The PDK used here is ASAP7 with modified .lib files: the timing, capacitance and power values were changed, while the .lef, .gds and wire RC files are unchanged. All results below are for the modified .lib, and differ from what the original PDK gives.

File: src/rtl/decod_display.sv
// Hex/symbol to 7-segment decoder with a registered output stage.
// The decode is combinational; saida comes only from the register, loaded when en=1.
module decod_display #(
  parameter bit ACTIVE_LOW = 1'b1
) (
  input  logic       clk,
  input  logic       rst,
  input  logic       en,
  input  logic [3:0] entrada,
  output logic [6:0] saida
);

  // Load-enable semantics: no handshake; when en=1 at a rising edge the
  // register takes the decode of entrada, when en=0 it holds its value.

  logic [6:0] pat_al;   // pattern in active-low form (gfedcba, 0 = lit)
  logic [6:0] pat;      // pattern in the configured polarity
  logic [6:0] saida_q;

  localparam logic [6:0] BLANK_AL = 7'h7F;
  localparam logic [6:0] BLANK    = ACTIVE_LOW ? BLANK_AL : ~BLANK_AL;

  always_comb begin
    pat_al = BLANK_AL;
    unique case (entrada)
      4'd0:  pat_al = 7'h40;
      4'd1:  pat_al = 7'h79;
      4'd2:  pat_al = 7'h24;
      4'd3:  pat_al = 7'h30;
      4'd4:  pat_al = 7'h19;
      4'd5:  pat_al = 7'h12;
      4'd6:  pat_al = 7'h02;
      4'd7:  pat_al = 7'h78;
      4'd8:  pat_al = 7'h00;
      4'd9:  pat_al = 7'h10;
      4'd10: pat_al = 7'h08;
      4'd11: pat_al = 7'h03;
      4'd12: pat_al = 7'h46;
      4'd13: pat_al = 7'h21;
      4'd14: pat_al = 7'h3F;  // only g lit: out-of-range marker
      4'd15: pat_al = 7'h7F;  // blank: no value
      default: pat_al = BLANK_AL;
    endcase
  end

  assign pat = ACTIVE_LOW ? pat_al : ~pat_al;

  always_ff @(posedge clk or posedge rst) begin
    if (rst) begin
      saida_q <= BLANK;
    end else if (en) begin
      saida_q <= pat;
    end
  end

  assign saida = saida_q;

endmodule

File: config.mk
export PLATFORM = asap7
export DESIGN_NAME = decod_display
export DESIGN_NICKNAME = d
export VERILOG_FILES = /design/src/rtl/decod_display.sv
export SDC_FILE = /design/constraint.sdc
export NUM_CORES = 1
export LEC_CHECK = 0
export BUFFER_PORTS_ARGS = -buffer_cell BUFx2_ASAP7_75t_R
export CAP_MARGIN = 15
export CORE_UTILIZATION = 47
export CORNER = TC
export DETAILED_ROUTE_END_ITERATION = 10
export HOLD_SLACK_MARGIN = 8.0
export PLACE_DENSITY_LB_ADDON = 0.2
export SLEW_MARGIN = 20
export SYNTH_ARGS = -nofsm -noshare
export SYNTH_HDL_FRONTEND = slang
export SYNTH_SLANG_ARGS = --single-unit
export TC_NLDM_LIB_FILES = /design/modified/asap7sc7p5t_AO_RVT_TT_nldm_211120.lib /design/modified/asap7sc7p5t_INVBUF_RVT_TT_nldm_220122.lib /design/modified/asap7sc7p5t_OA_RVT_TT_nldm_211120.lib /design/modified/asap7sc7p5t_SIMPLE_RVT_TT_nldm_211120.lib /design/modified/asap7sc7p5t_SEQ_RVT_TT_nldm_220123.lib
File: constraint.sdc
# times in ps, capacitances in fF
create_clock -name clk -period 150 [get_ports clk]
set_clock_uncertainty 20 [all_clocks]
set_input_delay 45 -clock clk [delete_from_list [all_inputs] [get_ports clk]]
set_output_delay 45 -clock clk [all_outputs]
set_load 3 [all_outputs]
File: asap7_excerpts/config.mk
# From asap7/config.mk (excerpt)
# A value set with ?= is a default, which the design's own settings replace.
export DONT_USE_CELLS          = *x1p*_ASAP7* *xp*_ASAP7*
export DONT_USE_CELLS          += SDF* ICG*
export MIN_ROUTING_LAYER       ?= M2
export MIN_CLK_ROUTING_LAYER   ?= M4
export MAX_ROUTING_LAYER       ?= M7
File: asap7_excerpts/tech.lef
# From asap7/lef/asap7_tech_1x_201209.lef (excerpt)
LAYER M1
  TYPE ROUTING ;
  DIRECTION VERTICAL ;
  PITCH 0.036 ;
  WIDTH 0.018 ;
END M1
LAYER M2
  TYPE ROUTING ;
  DIRECTION HORIZONTAL ;
  WIDTH 0.018 ;
  PITCH 0.045 0.036 ;
END M2
LAYER M3
  TYPE ROUTING ;
  DIRECTION VERTICAL ;
  PITCH 0.036 ;
  WIDTH 0.018 ;
END M3
LAYER M4
  TYPE ROUTING ;
  DIRECTION HORIZONTAL ;
  PITCH 0.048 ;
  WIDTH 0.024 ;
END M4
LAYER M5
  TYPE ROUTING ;
  DIRECTION VERTICAL ;
  PITCH 0.048 ;
  WIDTH 0.024 ;
END M5
LAYER M6
  TYPE ROUTING ;
  DIRECTION HORIZONTAL ;
  PITCH 0.064 ;
  WIDTH 0.032 ;
END M6
LAYER M7
  TYPE ROUTING ;
  DIRECTION VERTICAL ;
  PITCH 0.064 ;
  WIDTH 0.032 ;
  TYPE ROUTING ;
  DIRECTION VERTICAL ;
END M7
# From asap7/lef/asap7sc7p5t_28_R_1x_220121a.lef (excerpt)
SITE asap7sc7p5t
  CLASS CORE ;
  SIZE 0.054 BY 0.270 ;
END asap7sc7p5t
File: asap7_excerpts/setRC.tcl
# From asap7/setRC.tcl (excerpt)
# kohm/um and fF/um, for estimates until the routed wires are extracted.
set_layer_rc -layer M2 -resistance 4.62311E-02 -capacitance 1.84542E-01
set_layer_rc -layer M3 -resistance 3.63251E-02 -capacitance 1.53955E-01
set_layer_rc -layer M4 -resistance 2.03083E-02 -capacitance 1.89434E-01
set_layer_rc -layer M5 -resistance 1.93005E-02 -capacitance 1.71593E-01
set_layer_rc -layer M6 -resistance 1.18619E-02 -capacitance 1.76146E-01
set_layer_rc -layer M7 -resistance 1.25311E-02 -capacitance 1.47030E-01
set_wire_rc -signal -resistance 3.23151E-02 -capacitance 1.73323E-01
set_wire_rc -clock -resistance 5.13971E-02 -capacitance 1.44549E-01
File: asap7_excerpts/modified/cells.lib
/* modified .lib: these are not the original PDK's values */
/* Excerpt of the modified library that the flow read. Cells: for some kinds of gate, the type with
   the most instances after synthesis (run 1). Some cells of the worst setup path after layout (run
   1) are included. Delay tables are given for some arcs of that path, cut to the rows and columns
   near its slews and loads. Further tables are examples, with their first few index points only.
   Units and nominal conditions, the same in each file, are given once. Other cells, attributes and
   tables are omitted. */
/* /design/modified/asap7sc7p5t_AO_RVT_TT_nldm_211120.lib (modified) */
library (asap7sc7p5t_AO_RVT_TT_nldm_211120) {
  delay_model : table_lookup;
  capacitive_load_unit (1,ff);
  leakage_power_unit : "1pW";
  time_unit : "1ps";
  voltage_unit : "1V";
  nom_voltage : 0.7;
  lu_table_template (delay_template_7x7_x1) {
    variable_1 : input_net_transition;
    variable_2 : total_output_net_capacitance;
  }
  cell (AO21x1_ASAP7_75t_R) {
    area : 0.08748;
    leakage_power () {
      value : 100.706;
    }
    pin (Y) {
      direction : output;
      function : "(A1 * A2) + (B)";
      max_capacitance : 46.08;
      timing () {
        related_pin : "A1";
        timing_sense : positive_unate;
        timing_type : combinational;
        cell_rise (delay_template_7x7_x1) {
          index_1 ("5, 10");
          index_2 ("0.72, 1.44");
          values ( \
            "8.91911, 10.6697", \
            "9.51175, 11.2615" \
          );
        }
      }
    }
    pin (A1) {
      direction : input;
      capacitance : 0.622748;
    }
    pin (A2) {
      direction : input;
      capacitance : 0.638422;
    }
    pin (B) {
      direction : input;
      capacitance : 0.639225;
    }
  }
}
/* /design/modified/asap7sc7p5t_INVBUF_RVT_TT_nldm_220122.lib (modified) */
library (asap7sc7p5t_INVBUF_RVT_TT_nldm_211120) {
  lu_table_template (delay_template_7x7_x1) {
    variable_1 : input_net_transition;
    variable_2 : total_output_net_capacitance;
  }
  cell (BUFx12f_ASAP7_75t_R) {
    area : 0.26244;
    leakage_power () {
      value : 597.538;
    }
    pin (Y) {
      direction : output;
      function : "A";
      max_capacitance : 368.64;
    }
    pin (A) {
      direction : input;
      capacitance : 1.92116;
    }
  }
  cell (BUFx2_ASAP7_75t_R) {
    area : 0.0729;
    pin (Y) {
      direction : output;
      function : "A";
      max_capacitance : 92.16;
      timing () {
        related_pin : "A";
        timing_sense : positive_unate;
        timing_type : combinational;
        cell_rise (delay_template_7x7_x1) {
          index_1 ("5, 10");
          index_2 ("2.88, 5.76");
          values ( \
            "14.9611, 19.3753", \
            "16.223, 20.7181" \
          );
        }
      }
    }
    pin (A) {
      direction : input;
      capacitance : 0.438109;
    }
  }
  cell (INVx1_ASAP7_75t_R) {
    area : 0.04374;
    leakage_power () {
      value : 46.0429;
    }
    pin (Y) {
      direction : output;
      function : "!A";
      max_capacitance : 46.08;
      timing () {
        related_pin : "A";
        timing_sense : negative_unate;
        timing_type : combinational;
        cell_rise (delay_template_7x7_x1) {
          index_1 ("5, 10, 20");
          index_2 ("0.72, 1.44");
          values ( \
            "4.55872, 6.49523", \
            "5.74158, 7.66649", \
            "7.65151, 10.0773" \
          );
        }
      }
    }
    pin (A) {
      direction : input;
      capacitance : 0.669522;
    }
  }
}
/* /design/modified/asap7sc7p5t_OA_RVT_TT_nldm_211120.lib (modified) */
library (asap7sc7p5t_OA_RVT_TT_nldm_211120) {
  lu_table_template (delay_template_7x7_x1) {
    variable_1 : input_net_transition;
    variable_2 : total_output_net_capacitance;
  }
  power_lut_template (power_template_7x7_x1) {
    variable_1 : input_transition_time;
    variable_2 : total_output_net_capacitance;
  }
  cell (OA21x2_ASAP7_75t_R) {
    area : 0.10206;
    leakage_power () {
      value : 138.701;
    }
    pin (Y) {
      direction : output;
      function : "(A1 * B) + (A2 * B)";
      max_capacitance : 92.16;
      timing () {
        related_pin : "A1";
        timing_sense : positive_unate;
        timing_type : combinational;
        cell_rise (delay_template_7x7_x1) {
          index_1 ("5, 10");
          index_2 ("1.44, 2.88");
          values ( \
            "13.252, 15.569", \
            "14.2075, 16.5229" \
          );
        }
      }
      internal_power () {
        related_pin : "B";
        when : "(!A1 * A2)";
        rise_power (power_template_7x7_x1) {
          index_1 ("5, 10, 20");
          index_2 ("1.44, 2.88, 5.76");
          values ( \
            "0.24715, 0.259093, 0.271211", \
            "0.241881, 0.253464, 0.265892", \
            "0.235927, 0.241289, 0.254786" \
          );
        }
      }
    }
    pin (A1) {
      direction : input;
      capacitance : 0.482575;
    }
    pin (A2) {
      direction : input;
      capacitance : 0.508855;
    }
    pin (B) {
      direction : input;
      capacitance : 0.498209;
    }
  }
}
/* /design/modified/asap7sc7p5t_SIMPLE_RVT_TT_nldm_211120.lib (modified) */
library (asap7sc7p5t_SIMPLE_RVT_TT_nldm_211120) {
  lu_table_template (delay_template_7x7_x1) {
    variable_1 : input_net_transition;
    variable_2 : total_output_net_capacitance;
  }
  power_lut_template (power_template_7x7_x1) {
    variable_1 : input_transition_time;
    variable_2 : total_output_net_capacitance;
  }
  cell (AND2x2_ASAP7_75t_R) {
    area : 0.08748;
    leakage_power () {
      value : 80.8844;
    }
    pin (Y) {
      direction : output;
      function : "(A * B)";
      max_capacitance : 92.16;
      timing () {
        related_pin : "A";
        timing_sense : positive_unate;
        timing_type : combinational;
        cell_rise (delay_template_7x7_x1) {
          index_1 ("5, 10, 20");
          index_2 ("1.44, 2.88, 5.76");
          values ( \
            "14.7162, 17.4298, 22.1446", \
            "15.6335, 18.339, 23.0719", \
            "17.3819, 20.0827, 24.8035" \
          );
        }
      }
    }
    pin (A) {
      direction : input;
      capacitance : 0.45916;
    }
    pin (B) {
      direction : input;
      capacitance : 0.500006;
    }
  }
  cell (NOR2x1_ASAP7_75t_R) {
    area : 0.08748;
    leakage_power () {
      value : 59.0852;
    }
    pin (Y) {
      direction : output;
      function : "(!A * !B)";
      max_capacitance : 46.08;
      timing () {
        related_pin : "A";
        timing_sense : negative_unate;
        timing_type : combinational;
        cell_rise (delay_template_7x7_x1) {
          index_1 ("5, 10, 20");
          index_2 ("0.72, 1.44");
          values ( \
            "8.26157, 10.759", \
            "9.60001, 12.1172", \
            "11.7251, 14.526" \
          );
        }
      }
    }
    pin (A) {
      direction : input;
      capacitance : 1.08147;
    }
    pin (B) {
      direction : input;
      capacitance : 1.09855;
    }
  }
  cell (OR3x1_ASAP7_75t_R) {
    area : 0.08748;
    leakage_power () {
      value : 40.5025;
    }
    pin (Y) {
      direction : output;
      function : "(A) + (B) + (C)";
      max_capacitance : 46.08;
      timing () {
        related_pin : "A";
        timing_sense : positive_unate;
        timing_type : combinational;
        cell_rise (delay_template_7x7_x1) {
          index_1 ("5, 10, 20");
          index_2 ("0.72, 1.44");
          values ( \
            "9.31329, 11.4555", \
            "10.4863, 12.6244", \
            "12.4988, 14.6421" \
          );
        }
      }
      internal_power () {
        related_pin : "C";
        rise_power (power_template_7x7_x1) {
          index_1 ("5, 10");
          index_2 ("0.72, 1.44");
          values ( \
            "0.106258, 0.110704", \
            "0.10234, 0.106704" \
          );
        }
      }
    }
    pin (A) {
      direction : input;
      capacitance : 0.66249;
    }
    pin (B) {
      direction : input;
      capacitance : 0.619429;
    }
    pin (C) {
      direction : input;
      capacitance : 0.61975;
    }
  }
  cell (TIEHIx1_ASAP7_75t_R) {
    area : 0.04374;
    leakage_power () {
      value : 0.491026;
    }
    pin (H) {
      direction : output;
      function : "1";
    }
  }
  cell (XNOR2x1_ASAP7_75t_R) {
    area : 0.17496;
    leakage_power () {
      value : 162.644;
    }
    pin (Y) {
      direction : output;
      function : "(A * B) + (!A * !B)";
      max_capacitance : 46.08;
      timing () {
        related_pin : "A";
        timing_sense : positive_unate;
        timing_type : combinational;
        when : "B";
        cell_rise (delay_template_7x7_x1) {
          index_1 ("5, 10, 20");
          index_2 ("0.72, 1.44");
          values ( \
            "11.2456, 12.5133", \
            "12.0831, 13.2951", \
            "13.9094, 15.1153" \
          );
        }
      }
    }
    pin (A) {
      direction : input;
      capacitance : 1.29163;
    }
    pin (B) {
      direction : input;
      capacitance : 1.2889;
    }
  }
}
/* /design/modified/asap7sc7p5t_SEQ_RVT_TT_nldm_220123.lib (modified) */
library (asap7sc7p5t_SEQ_RVT_TT_nldm_220123) {
  lu_table_template (delay_template_7x7) {
    variable_1 : input_net_transition;
    variable_2 : total_output_net_capacitance;
  }
  power_lut_template (passive_power_template_7x1) {
    variable_1 : input_transition_time;
  }
  cell (DFFASRHQNx1_ASAP7_75t_R) {
    area : 0.37908;
    leakage_power () {
      value : 176.019;
    }
    pin (QN) {
      direction : output;
      function : "IQN";
      max_capacitance : 46.08;
      timing () {
        related_pin : "CLK";
        timing_sense : non_unate;
        timing_type : rising_edge;
        cell_fall (delay_template_7x7) {
          index_1 ("10, 20, 40");
          index_2 ("0.72, 1.44");
          values ( \
            "31.8764, 35.3162", \
            "33.8573, 37.298", \
            "37.1955, 40.6403" \
          );
        }
      }
    }
    pin (CLK) {
      direction : input;
      capacitance : 0.532334;
      internal_power () {
        when : "(!D * !RESETN * !SETN * !QN)";
        rise_power (passive_power_template_7x1) {
          index_1 ("5, 10");
          values ( \
            "0.291045, 0.287878" \
          );
        }
      }
    }
    pin (D) {
      direction : input;
      capacitance : 0.645931;
    }
    pin (RESETN) {
      direction : input;
      capacitance : 0.850758;
    }
    pin (SETN) {
      direction : input;
      capacitance : 1.24137;
    }
    ff (IQN,IQNN) {
      clear : "!SETN";
      clocked_on : "CLK";
      next_state : "!D";
      preset : "!RESETN";
    }
  }
}
(results with the modified .lib)
* After elaboration in Yosys (flattened, before gate mapping)
Memories as Yosys holds them, arrays and structs flattened. A register that Yosys moved wholly into a read port is not among the register bits.
Cells that the tools add are included.
** Storage, ports and cells
- Bits in registers :: 0
- ROM bits :: 112
- Bits of input ports :: 7
- Output and inout bits :: 7
- Word-level logic and storage cells :: 1
- Memories :: 1
** Memory list
- (no name shown) :: words 16, width 7, read ports 1, clocked after memory_dff 1, write ports 0, RTL line 25 : unique case (entrada)

* Logic depth before layout (Yosys ltp)
Gate-level depths: netlist (run 1).
- Word-level depth :: 0
- Depth in mapped cells :: 6
- Depth with buffers taken out :: 4

* Least setup slack after synthesis (run 1)
No wires, ideal clock.
- Path kind :: input-to-reg
- Start point :: input port entrada[2]
- End point :: register saida_q[6] (netlist: saida[6])
- Setup time :: 4.2 ps
- Arrival :: 128.9 ps
- Data required time :: 125.8 ps
- Path slack :: -3.1 ps
- Stages on the path :: 5
- Path buffers :: 2
- Cells stage by stage :: BUFx3 -> INVx1 -> OR4x1 -> OA211x2 -> BUFx6f
** RTL lines
- start, declared :: RTL line 9 : input logic [3:0] entrada,
- end, declared :: RTL line 18 : logic [6:0] saida_q;

* Worst setup path after layout (run 1)
- Start point :: register saida_q[3] (netlist: saida[3])
- End point :: output port saida[3]
** RTL lines
- end, declared :: RTL line 10 : output logic [6:0] saida
No word-level cell between the ends.

* Cells and area after synthesis (run 1), for the excerpt's cell types
** Instances and area
- INVx1 :: number 10, total area 0.437 um^2
- DFFASRHQNx1 :: number 7, total area 2.654 um^2
- OA21x2 :: number 6, total area 0.612 um^2
- OR3x1 :: number 6, total area 0.525 um^2
- AO21x1 :: number 4, total area 0.350 um^2
- AND2x2 :: number 3, total area 0.262 um^2
- BUFx12f :: number 2, total area 0.525 um^2
- XNOR2x1 :: number 1, total area 0.175 um^2
- NOR2x1 :: number 1, total area 0.087 um^2
- TIEHIx1 :: number 1, total area 0.044 um^2
- types not in the excerpt (16) :: number 19, total area 2.158 um^2
- total :: number 60, total area 7.829 um^2

* Cell delays on the worst setup path of the routed design (run 1)
With extracted wires. A load is pins plus wire; the timer also models wire resistance, so a delay can differ from the table's value at that load.
** Start of the path
- Path kind :: reg-to-output
- Clock arrival at the launching flip-flop :: 25.7 ps
** Arc by arc
- DFFASRHQNx1 :: pins CLK -> QN, transitions rise -> fall, input wire delay 0.0 ps, slew at the input 10.9 ps, fanout 1, output load 0.73 fF, cell delay 32.1 ps
- INVx1 :: pins A -> Y, transitions fall -> rise, input wire delay 0.1 ps, slew at the input 12.3 ps, fanout 2, output load 1.12 fF, cell delay 7.3 ps
- BUFx2 :: pins A -> Y, transitions rise -> rise, input wire delay 0.1 ps, slew at the input 9.0 ps, fanout 1, output load 3.11 fF, cell delay 16.2 ps
** End of the path
- Arrival :: 81.6 ps
- Data required time :: 85.0 ps
- Path slack :: 3.4 ps

(results with the modified .lib)
==> tab_implementation.tex, run 1 <==
\begin{tabular}{lr}
\hline
Metric & Value \\
\hline
\multicolumn{2}{l}{\textbf{Status}} \\
\quad Outcome & complete, no violations \\
\multicolumn{2}{l}{\textbf{Cells and area}} \\
\quad Ant diodes & 0 \\
\quad Filler cells & 105 \\
\quad Flip-flop count of the largest register after layout & 7 \\
\quad Synth-to-Final Area Change & 37.4\% \\
\quad Area of all placed cells without fillers & 10.8 um\^{}2 \\
\quad Final net count & 101 \\
\quad Non-filler cells in the finished layout & 121 \\
\quad Fraction of final layout cells with drive strength greater than 1 & 54.8\% \\
\multicolumn{2}{l}{\textbf{Routing}} \\
\quad Routed vias & 587 \\
\quad DR iter-0 viols & 11 \\
\quad Total iterations of the first detailed-routing run & 3 \\
\quad WL per Instance & 1.03 um \\
\quad M2 Wirelength & 47 um \\
\quad Post-DR vias/cell & 4.85 \\
\quad Post-route antenna net violation count & 0 \\
\quad DRC violations left & 0 \\
\quad Total length of routed M4 wires & 11 um \\
\quad DRT Wirelength & 125 um \\
\quad Routed wl M3 & 60 um \\
\multicolumn{2}{l}{\textbf{Pwr}} \\
\quad Proportion of total power due to net switching & 24.7\% \\
\quad Sequential Power Share & 28.2\% \\
\quad Net Sw Power & 0.0000530 W \\
\quad Internal power contribution & 0.000162 W \\
\quad Largest voltage drop on the vdd net & 0.00672 V \\
\quad Cell leakage power & 5.40 nW \\
\quad Clk pwr share & 34.6\% \\
\quad Relative contribution of combinational cells to total power & 37.1\% \\
\quad Power Density & 19900 nW/um\^{}2 \\
\multicolumn{2}{l}{\textbf{Clocking}} \\
\quad Clock tree from TritonCTS & done \\
\quad Number of buffers added for setup after CTS & 0 \\
\quad CTS clk-pin slew, worst paths & 11 ps \\
\quad Total CTS buffers & 3 \\
\quad CTS root buffer & BUFx2\_ASAP7\_75t\_R \\
\quad CTS Hold Bufs & 0 \\
\quad Clock sink total & 7 \\
\quad Clock insertion delay at the later pin of the skew report & 26 ps \\
\quad H-tree level count & 1 \\
\quad Maximum count of clock buffers along a single path & 2 \\
\multicolumn{2}{l}{\textbf{Timing}} \\
\quad Max-slew headroom at the worst pin & 81.8\% \\
\quad Tcrit/Tclk final & 97.8\% \\
\quad Achievable frequency & 6820 MHz \\
\quad Slew of the pin with the lowest slew margin & 58.3 ps \\
\quad Setup Total Neg Slack & 0 ps \\
\quad Number of max-slew violations in the final report & 0 \\
\quad PnR worst setup slack & 3.36 ps \\
\quad Hold\_ws & 17.0 ps \\
\quad Final period demand of the worst path & 147 ps \\
\quad Final hold violation count & 0 \\
\quad Setup repair after global routing missed its margin & false \\
\quad Setup violations, final & 0 \\
\multicolumn{2}{l}{\textbf{Place}} \\
\quad Post-DP Area & 10.3 um\^{}2 \\
\quad Port Buf Inserts & 13 \\
\quad DP HPWL & 110 um \\
\quad Instance count after placement with tap cells included & 117 \\
\quad Final weighted congestion in routability-driven placement & 0.468 \\
\quad Post-Place Worst Slack & -5.71 ps \\
\multicolumn{2}{l}{\textbf{Synthesis}} \\
\quad Average footprint of a synthesized cell & 0.130 um\^{}2 \\
\quad Leading cell types by count after synthesis & INVx1\_ASAP7\_75t\_R (10), DFFASRHQNx1\_ASAP7\_75t\_R (7), OA21x2\_ASAP7\_75t\_R (6), OR3x1\_ASAP7\_75t\_R (6), AO21x1\_ASAP7\_75t\_R (4) \\
\quad Post-synthesis sequential element count & 7 \\
\quad Synthesized instance count & 60 \\
\quad Cell type contributing the most total cell area after synthesis & DFFASRHQNx1\_ASAP7\_75t\_R \\
\quad Portion of the post-synthesis area used by sequential elements & 33.9\% \\
\quad Share of flip-flops with an asynchronous set or reset after synthesis & 100\% \\
\quad Synthesis Warnings & 1 \\
\quad Cells taking the most area after synthesis & DFFASRHQNx1\_ASAP7\_75t\_R (34\%), OA21x2\_ASAP7\_75t\_R (7.8\%), BUFx12f\_ASAP7\_75t\_R (6.7\%) \\
\quad Combined area of all synthesized cells & 7.83 um\^{}2 \\
\quad Cell with the most instances after synthesis & INVx1\_ASAP7\_75t\_R \\
\quad Prevailing post-synth register cell & DFFASRHQNx1\_ASAP7\_75t\_R \\
\quad Share of Yosys cell area claimed by the top area cell type & 33.9\% \\
\quad Synth cell types & 26 \\
\multicolumn{2}{l}{\textbf{Setup path}} \\
\quad Required time at the worst-slack endpoint & 85 ps \\
\quad Critical Path End Type & output port \\
\quad Type of origin of the critical path & flop \\
\quad Critical path fanouts, max & 2 \\
\quad Type of the worst setup path & flop to output port \\
\quad Crit path DAT & 82 ps \\
\multicolumn{2}{l}{\textbf{Floorplan}} \\
\quad Area of the die & 37.0 um\^{}2 \\
\quad Initial Utilization & 51.1\% \\
\quad Num ports & 14 \\
\quad Number of rows in the core area & 14 \\
\quad Overall die width & 6.08 um \\
\quad Placeable core region & 15.3 um\^{}2 \\
\quad Vert. Die Dim & 6.08 um \\
\multicolumn{2}{l}{\textbf{Global route}} \\
\quad Largest net degree at the start of global routing & 10 \\
\quad Vias in the first global route & 559 \\
\quad Global-route wire length before repair & 214 um \\
\quad Global Route Usage Sum & 4.67\% \\
\quad Total global routing overflow & 0 \\
\multicolumn{2}{l}{\textbf{Worst hold path}} \\
\quad Hold Crit Class & input pin to async pin \\
\multicolumn{2}{l}{\textbf{Job}} \\
\quad Max-capacitance violation count & 0 \\
\hline
\end{tabular}
per-layer routing:
layer  share of wire [%]  vias to the layer above  GRT usage, %
M6                     0                        0             0
M5                   4.0                        0          2.91
M2                    38                      303          8.40
M7                     0                        -             0
M4                   8.8                        8          1.89
M3                    48                       21          9.70
M1                     -                      255             -
what timing repair did:
action,in CTS,in global routing
hold endpoints to repair,0,0
resized for setup,0,6
endpoints found under the setup margin,0,6
per-stage QoR:
stage,util [%],power [W]
floorplan,-,0.000119
global placement,67.5,0.000138
detailed placement,67.5,0.000138
CTS,69.7,0.000212
global route,70.3,0.000222
finish,70.3,0.000215
power by group through the flow:
stage           logic, W  registers (W)  clock network (W)
2_1_floorplan  0.0000583      0.0000612                  0
3_3_place_gp   0.0000762      0.0000614                  0
3_5_place_dp   0.0000767      0.0000614                  0
4_1_cts        0.0000768      0.0000606          0.0000750
5_1_grt        0.0000830      0.0000607          0.0000784
6_report       0.0000797      0.0000606          0.0000743
cells by family (layout without fill, tap and decap cells):
family	after synthesis	in the layout	synth area share (%)
xor gates and xnor gates	2	2	4.28
buffers and inverters	18	45	19.2
AOI/OAI and AO/OA	18	18	25.3
DFF	7	7	33.9
and+or+nand+nor	14	14	16.8
other	1	7	0.559
cell usage in the layout (no fill, tap or decap):
cell type | netlist | layout
AND3x1_ASAP7_75t_R | 1 | 1
AOI22x1_ASAP7_75t_R | 1 | 1
OA22x2_ASAP7_75t_R | 1 | 1
AO221x1_ASAP7_75t_R | 1 | 1
OAI21x1_ASAP7_75t_R | 1 | 1
INVx2_ASAP7_75t_R | 1 | 2
INVx4_ASAP7_75t_R | 1 | 1
AO32x1_ASAP7_75t_R | 1 | 1
OR4x1_ASAP7_75t_R | 1 | 1
AND4x1_ASAP7_75t_R | 1 | 1
BUFx2_ASAP7_75t_R | 0 | 10
AND2x2_ASAP7_75t_R | 3 | 3
BUFx5_ASAP7_75t_R | 0 | 1
XOR2x2_ASAP7_75t_R | 1 | 1
AO21x1_ASAP7_75t_R | 4 | 4
OA211x2_ASAP7_75t_R | 3 | 3
XNOR2x1_ASAP7_75t_R | 1 | 1
NOR2x1_ASAP7_75t_R | 1 | 1
AND2x4_ASAP7_75t_R | 1 | 1
INVx3_ASAP7_75t_R | 1 | 1
DFFASRHQNx1_ASAP7_75t_R | 7 | 7
TIEHIx1_ASAP7_75t_R | 1 | 7
OR3x1_ASAP7_75t_R | 6 | 6
INVx1_ASAP7_75t_R | 10 | 9
BUFx3_ASAP7_75t_R | 2 | 21
OA21x2_ASAP7_75t_R | 6 | 6
final timing paths:
path	cells after the start	slack (ps)	end	start
min in group clk	2	17	saida[0]	saida[0]
worst max register to register	2	65	saida[6]	saida[6]
worst min register to register	2	17	saida[0]	saida[0]
worst max-delay path	2	3	saida[3]	saida[3]
max in group asynchronous	2	70	saida[1]	rst
worst min-delay path	2	17	saida[6]	rst
cell type report:
cell class / count / area (um^2) / share of cell area, %
Timing Repair Buffer: 28 / 2.35 / 21.8
Tap cell: 28 / 0.816 / 7.59
Inverter: 13 / 0.671 / 6.23
Multi-Input combinational cell: 34 / 3.63 / 33.7
Sequential cell: 7 / 2.65 / 24.7
Tie cell: 7 / 0.306 / 2.85
Clock buffer: 4 / 0.335 / 3.12
critical path, stage by stage (launching register included):
cell and delay (ps):
DFFASRHQNx1_ASAP7_75t_R 32, INVx1_ASAP7_75t_R 7, BUFx2_ASAP7_75t_R 16
Note: power is estimated with default switching activity, not from simulation.
==> run 2: changes to the inputs <==
- ABC_AREA: not set -> 1
- CAP_MARGIN: 15 -> not set
- CORE_UTILIZATION: 47 -> 49
(results with the modified .lib)
==> run 2 against run 1 <==
Net effect:
- first-iteration DRC count fell by 100%
- synthesized cell count rose by 25%
- area after synthesis increased by 20%
- total power rose by 8.4%
- hold slack worse by 0.45 ps
- via count up 17%
- worst setup slack worse by 0.36 ps
- combinational power is 21% higher
- largest cell class unchanged
==> tab_implementation.tex, run 2 <==
\begin{tabular}{lr}
\hline
Metric & Value \\
\hline
\multicolumn{2}{l}{\textbf{Status}} \\
\quad Outcome & complete, no violations \\
\multicolumn{2}{l}{\textbf{Setup path}} \\
\quad Critical path fanouts, max & 2 \\
\quad Required time at the worst-slack endpoint & 85 ps \\
\quad Critical-path cell list & INVx1 > BUFx3 \\
\quad Crit path DAT & 82 ps \\
\quad Delay of the slowest cell on the worst path & 35 ps \\
\quad Type of origin of the critical path & flop \\
\quad Critical Path End Type & output port \\
\quad Slowest CP cell & DFFASRHQNx1\_ASAP7\_75t\_R \\
\quad Type of the worst setup path & flop to output port \\
\quad Number of cells on the worst reg-to-reg path & 5 \\
\multicolumn{2}{l}{\textbf{Place}} \\
\quad Port Buf Inserts & 13 \\
\quad Final weighted congestion in routability-driven placement & 0.459 \\
\quad DP HPWL & 115 um \\
\quad Post-DP Area & 10.9 um\^{}2 \\
\quad Post-Place Worst Slack & 5.50 ps \\
\quad Instance count after placement with tap cells included & 123 \\
\multicolumn{2}{l}{\textbf{Routing}} \\
\quad Post-DR vias/cell & 5.07 \\
\quad Routed vias & 689 \\
\quad Total iterations of the first detailed-routing run & 1 \\
\quad DRC violations left & 0 \\
\quad DRT Wirelength & 143 um \\
\quad DR iter-0 viols & 0 \\
\quad WL per Instance & 1.05 um \\
\quad Post-route antenna net violation count & 0 \\
\multicolumn{2}{l}{\textbf{Synthesis}} \\
\quad Cell type contributing the most total cell area after synthesis & DFFASRHQNx1\_ASAP7\_75t\_R \\
\quad Share of flip-flops with an asynchronous set or reset after synthesis & 100\% \\
\quad Cell with the most instances after synthesis & INVx1\_ASAP7\_75t\_R \\
\quad Prevailing post-synth register cell & DFFASRHQNx1\_ASAP7\_75t\_R \\
\quad Portion of the post-synthesis area used by sequential elements & 28.3\% \\
\quad Synth cell types & 19 \\
\quad Synthesized instance count & 75 \\
\quad Leading cell types by count after synthesis & INVx1\_ASAP7\_75t\_R (12), NAND2x1\_ASAP7\_75t\_R (11), AOI21x1\_ASAP7\_75t\_R (9), AO21x1\_ASAP7\_75t\_R (8), DFFASRHQNx1\_ASAP7\_75t\_R (7) \\
\quad Share of Yosys cell area claimed by the top area cell type & 28.3\% \\
\quad Cells taking the most area after synthesis & DFFASRHQNx1\_ASAP7\_75t\_R (28\%), AOI21x1\_ASAP7\_75t\_R (11\%), NAND2x1\_ASAP7\_75t\_R (10\%) \\
\quad Post-synthesis sequential element count & 7 \\
\quad Synthesis Warnings & 1 \\
\quad Combined area of all synthesized cells & 9.39 um\^{}2 \\
\quad Average footprint of a synthesized cell & 0.125 um\^{}2 \\
\multicolumn{2}{l}{\textbf{Clocking}} \\
\quad Maximum count of clock buffers along a single path & 2 \\
\quad Clock sink total & 7 \\
\quad Total CTS buffers & 3 \\
\quad Clock tree from TritonCTS & done \\
\quad H-tree level count & 1 \\
\quad CTS root buffer & BUFx2\_ASAP7\_75t\_R \\
\quad CTS Hold Bufs & 0 \\
\quad CTS clk-pin slew, worst paths & 12 ps \\
\quad Clock insertion delay at the later pin of the skew report & 26 ps \\
\multicolumn{2}{l}{\textbf{Global route}} \\
\quad Global-route wire length before repair & 251 um \\
\quad Total global routing overflow & 0 \\
\quad Global Route Usage Sum & 4.81\% \\
\quad Largest net degree at the start of global routing & 11 \\
\quad Vias in the first global route & 613 \\
\multicolumn{2}{l}{\textbf{Worst hold path}} \\
\quad Hold Crit Class & input pin to async pin \\
\multicolumn{2}{l}{\textbf{Floorplan}} \\
\quad Initial Utilization & 53.7\% \\
\quad Area of the die & 40.7 um\^{}2 \\
\quad Vert. Die Dim & 6.38 um \\
\quad Number of rows in the core area & 15 \\
\quad Overall die width & 6.38 um \\
\quad Placeable core region & 17.5 um\^{}2 \\
\quad Num ports & 14 \\
\multicolumn{2}{l}{\textbf{Timing}} \\
\quad Setup repair after global routing missed its margin & true \\
\quad PnR worst setup slack & 3.00 ps \\
\quad Final period demand of the worst path & 147 ps \\
\quad Achievable frequency & 6800 MHz \\
\quad Hold\_ws & 16.5 ps \\
\quad Slew of the pin with the lowest slew margin & 60.0 ps \\
\quad Setup Total Neg Slack & 0 ps \\
\quad Final hold violation count & 0 \\
\quad Tcrit/Tclk final & 98.0\% \\
\quad Setup violations, final & 0 \\
\quad Max-slew headroom at the worst pin & 81.2\% \\
\quad Number of max-slew violations in the final report & 0 \\
\multicolumn{2}{l}{\textbf{Cells and area}} \\
\quad Non-filler cells in the finished layout & 136 \\
\quad Ant diodes & 0 \\
\quad Final net count & 114 \\
\quad Area of all placed cells without fillers & 12.1 um\^{}2 \\
\quad Synth-to-Final Area Change & 28.7\% \\
\quad Fraction of final layout cells with drive strength greater than 1 & 40.6\% \\
\quad Most frequent standard cell in the layout excluding fill and tap cells & BUFx3\_ASAP7\_75t\_R \\
\quad Filler cells & 112 \\
\quad Flip-flop count of the largest register after layout & 7 \\
\quad Leading cell types in the layout, fill and taps excluded & BUFx3\_ASAP7\_75t\_R (20), INVx1\_ASAP7\_75t\_R (12), NAND2x1\_ASAP7\_75t\_R (11), AOI21x1\_ASAP7\_75t\_R (9), BUFx2\_ASAP7\_75t\_R (9) \\
\multicolumn{2}{l}{\textbf{Pwr}} \\
\quad Cell leakage power & 6.01 nW \\
\quad Largest voltage drop on the vdd net & 0.00616 V \\
\quad Power Density & 19200 nW/um\^{}2 \\
\multicolumn{2}{l}{\textbf{Job}} \\
\quad Max-capacitance violation count & 0 \\
\hline
\end{tabular}
-- run 2: power by group --
| part | internal (W) | leakage (nW) | switching [W] |
|---|---|---|---|
| Sequential | 0.0000577 | 0.759 | 0.00000309 |
| Clock | 0.0000542 | 0.261 | 0.0000215 |
| Combinational | 0.0000528 | 4.99 | 0.0000433 |
| Total | 0.000165 | 6.01 | 0.0000679 |
-- run 2: repair_timing --
action,4_1_cts,5_1_grt
endpoints found under the setup margin,7,7
setup buffers,6,3
gates resized for setup,1,6
-- run 2: stage by stage --
stage | total power [W] | util [%]
6_report | 0.000233 | 69.1
5_1_grt | 0.000240 | 69.1
3_3_place_gp | 0.000137 | 62.1
2_1_floorplan | 0.000128 | -
4_1_cts | 0.000224 | 67.1
3_5_place_dp | 0.000138 | 62.1
-- run 2: kinds of logic (layout without fill, tap and decap cells) --
logic type	after synthesis	in the layout	synth area share (%)
simple gates	18	18	20.3
flops	7	7	28.3
compound gates	25	25	28.1
xor+xnor	1	1	1.86
other cells	1	7	0.466
buf+inv	23	48	21.0
-- run 2: area by class of cell --
type / instances / area, um^2 / share of cell area (%)
clock buffer: 4 / 0.335 / 2.77
timing repair buffer: 26 / 2.19 / 18.1
tap: 30 / 0.875 / 7.24
multi-input combinational: 44 / 4.72 / 39.1
sequential: 7 / 2.65 / 22.0
tie: 7 / 0.306 / 2.53
inverter: 18 / 1.01 / 8.32
-- run 2: layer usage --
metal / global-route usage, % / wire length, um / up-vias
M7: 0 / 0 / -
M5: 3.23 / 7 / 0
M2: 10.8 / 59 / 360
M6: 0 / 0 / 0
M1: - / - / 284
M4: 1.22 / 11 / 9
M3: 8.61 / 64 / 36
-- run 2: worst max-delay path, delay by kind of cell, from the launching register on --
kind	cells	cell delay [ps]
buf+inv	2	20
flops	1	35
-- run 2: final timing paths --
| kind | start | endpoint | slack, ps |
|---|---|---|---|
| worst max-delay path | saida[2] | saida[2] | 3 |
| worst min-delay path | rst | saida[5] | 17 |
| worst max register to register | saida[0] | saida[0] | 42 |
| worst min register to register | saida[5] | saida[5] | 29 |
| max in group asynchronous | rst | saida[3] | 70 |
| min in group clk | en | saida[2] | 19 |
==> run 3: changes to the inputs <==
- MAX_ROUTING_LAYER: not set -> M5
(results with the modified .lib)
==> run 3 against run 2 <==
Net effect:
- combinational power is 2.9% lower
- count of clock-buffer cells in the layout stayed put
- final area is 0.96% lower
- largest power group unchanged
- clock power is 2% lower
==> tab_implementation.tex, run 3 (same netlist as run 2, synthesis figures left out) <==
\begin{tabular}{lr}
\hline
Metric & Value \\
\hline
\multicolumn{2}{l}{\textbf{Pwr}} \\
\quad Largest voltage drop on the vdd net & 0.00642 V \\
\quad Cell leakage power & 5.89 nW \\
\quad Overall power & 0.000229 W \\
\quad Power Density & 19100 nW/um\^{}2 \\
\multicolumn{2}{l}{\textbf{Routing}} \\
\quad WL per Instance & 1.07 um \\
\quad DRT Wirelength & 144 um \\
\quad Routed wl M3 & 67 um \\
\quad Total length of routed M4 wires & 6 um \\
\quad M2 Wirelength & 64 um \\
\quad Post-DR vias/cell & 5.15 \\
\quad DRC violations left & 0 \\
\quad Total iterations of the first detailed-routing run & 1 \\
\quad DR iter-0 viols & 0 \\
\quad Routed vias & 695 \\
\quad Post-route antenna net violation count & 0 \\
\multicolumn{2}{l}{\textbf{Place}} \\
\quad DP HPWL & 114 um \\
\quad Final weighted congestion in routability-driven placement & 0.490 \\
\quad Post-Place Worst Slack & 5.47 ps \\
\quad Port Buf Inserts & 13 \\
\multicolumn{2}{l}{\textbf{Clocking}} \\
\quad CTS clk-pin slew, worst paths & 11 ps \\
\quad Maximum count of clock buffers along a single path & 2 \\
\quad H-tree level count & 1 \\
\quad Clock sink total & 7 \\
\quad CTS root buffer & BUFx2\_ASAP7\_75t\_R \\
\quad Clock tree from TritonCTS & done \\
\quad CTS Hold Bufs & 0 \\
\quad Clock insertion delay at the later pin of the skew report & 26 ps \\
\quad Total CTS buffers & 3 \\
\multicolumn{2}{l}{\textbf{Floorplan}} \\
\quad Placeable core region & 17.5 um\^{}2 \\
\quad Number of rows in the core area & 15 \\
\quad Area of the die & 40.7 um\^{}2 \\
\quad Overall die width & 6.38 um \\
\quad Initial Utilization & 53.7\% \\
\quad Vert. Die Dim & 6.38 um \\
\quad Num ports & 14 \\
\multicolumn{2}{l}{\textbf{Timing}} \\
\quad PnR worst setup slack & 2.25 ps \\
\quad Final period demand of the worst path & 148 ps \\
\quad Tcrit/Tclk final & 98.5\% \\
\quad Number of max-slew violations in the final report & 0 \\
\quad Final hold violation count & 0 \\
\quad Setup violations, final & 0 \\
\quad Max-slew headroom at the worst pin & 81.4\% \\
\quad Achievable frequency & 6770 MHz \\
\quad Slew of the pin with the lowest slew margin & 59.7 ps \\
\quad Setup Total Neg Slack & 0 ps \\
\multicolumn{2}{l}{\textbf{Setup path}} \\
\quad Crit path DAT & 83 ps \\
\quad Type of the worst setup path & flop to output port \\
\quad Required time at the worst-slack endpoint & 85 ps \\
\quad Type of origin of the critical path & flop \\
\quad Critical Path End Type & output port \\
\quad Critical path fanouts, max & 2 \\
\multicolumn{2}{l}{\textbf{Worst hold path}} \\
\quad Hold Crit Class & input pin to async pin \\
\multicolumn{2}{l}{\textbf{Cells and area}} \\
\quad Synth-to-Final Area Change & 27.5\% \\
\quad Fraction of final layout cells with drive strength greater than 1 & 40.0\% \\
\quad Leading cell types in the layout, fill and taps excluded & BUFx3\_ASAP7\_75t\_R (17), INVx1\_ASAP7\_75t\_R (12), NAND2x1\_ASAP7\_75t\_R (11), BUFx2\_ASAP7\_75t\_R (11), AOI21x1\_ASAP7\_75t\_R (9) \\
\quad Most frequent standard cell in the layout excluding fill and tap cells & BUFx3\_ASAP7\_75t\_R \\
\quad Ant diodes & 0 \\
\quad Final net count & 113 \\
\quad Flip-flop count of the largest register after layout & 7 \\
\multicolumn{2}{l}{\textbf{Job}} \\
\quad Max-capacitance violation count & 0 \\
\multicolumn{2}{l}{\textbf{Global route}} \\
\quad Vias in the first global route & 605 \\
\quad Largest net degree at the start of global routing & 11 \\
\quad Total global routing overflow & 0 \\
\quad Global Route Usage Sum & 6.13\% \\
\quad Global-route wire length before repair & 248 um \\
\multicolumn{2}{l}{\textbf{Status}} \\
\quad Outcome & complete, no violations \\
\hline
\end{tabular}
-- run 3: metal layers --
layer  share of wire (%)  up-vias  GRT usage [%]
M3                    47       32           8.69
M2                    44      375           11.2
M4                   4.2        6          0.306
M6                     0        0              -
M7                     0        -              -
M1                     -      282              -
M5                   4.2        0           2.92
-- run 3: layout make-up --
type | count | area (um^2)
sequential | 7 | 2.65
timing repair buffer | 25 | 2.07
clock buffer | 4 | 0.335
multi-input combinational | 44 | 4.72
inverter | 18 | 1.01
fill | 110 | 5.53
tie | 7 | 0.306
tap | 30 | 0.875
-- run 3: path summary, 6_finish.rpt --
check                           startpoint        to  slack, ps  cells after the start
worst max-delay path              saida[2]  saida[2]          2                      2
worst min-delay path                   rst  saida[5]         18                      2
worst max register to register    saida[0]  saida[0]         52                      4
worst min register to register    saida[6]  saida[6]         29                      4
max in group asynchronous              rst  saida[0]         70                      2
min in group clk                        en  saida[2]         20                      3
-- run 3: where the power goes --
part           total (W)  internal, W  switching [W]
sequential     0.0000609    0.0000577     0.00000315
combinational  0.0000933    0.0000501      0.0000433
clock          0.0000743    0.0000542      0.0000201
-- run 3: critical path, stage by stage, from the launching register on --
cell and delay, ps:
DFFASRHQNx1_ASAP7_75t_R 35, INVx1_ASAP7_75t_R 6, BUFx2_ASAP7_75t_R 15
-- run 3: per-stage QoR --
| step | cells | utilization [%] | hold slack (ps) | instance area (um^2) |
|---|---|---|---|---|
| after floorplan | 81 | - | 11.3 | 9.65 |
| after global placement | 123 | 62.1 | 12.2 | 10.9 |
| after detailed placement | 123 | 62.1 | 12.5 | 10.9 |
| after CTS | 133 | 67.0 | 17.8 | 11.7 |
| after global routing | 135 | 68.4 | 18.2 | 12.0 |
| final | 135 | 68.4 | 17.5 | 12.0 |
-- run 3: timing repair --
item / in CTS / in global routing
setup buffers: 6 / 2
resized for setup: 0 / 5
setup endpoints to repair: 6 / 6
cloned: 0 / 0
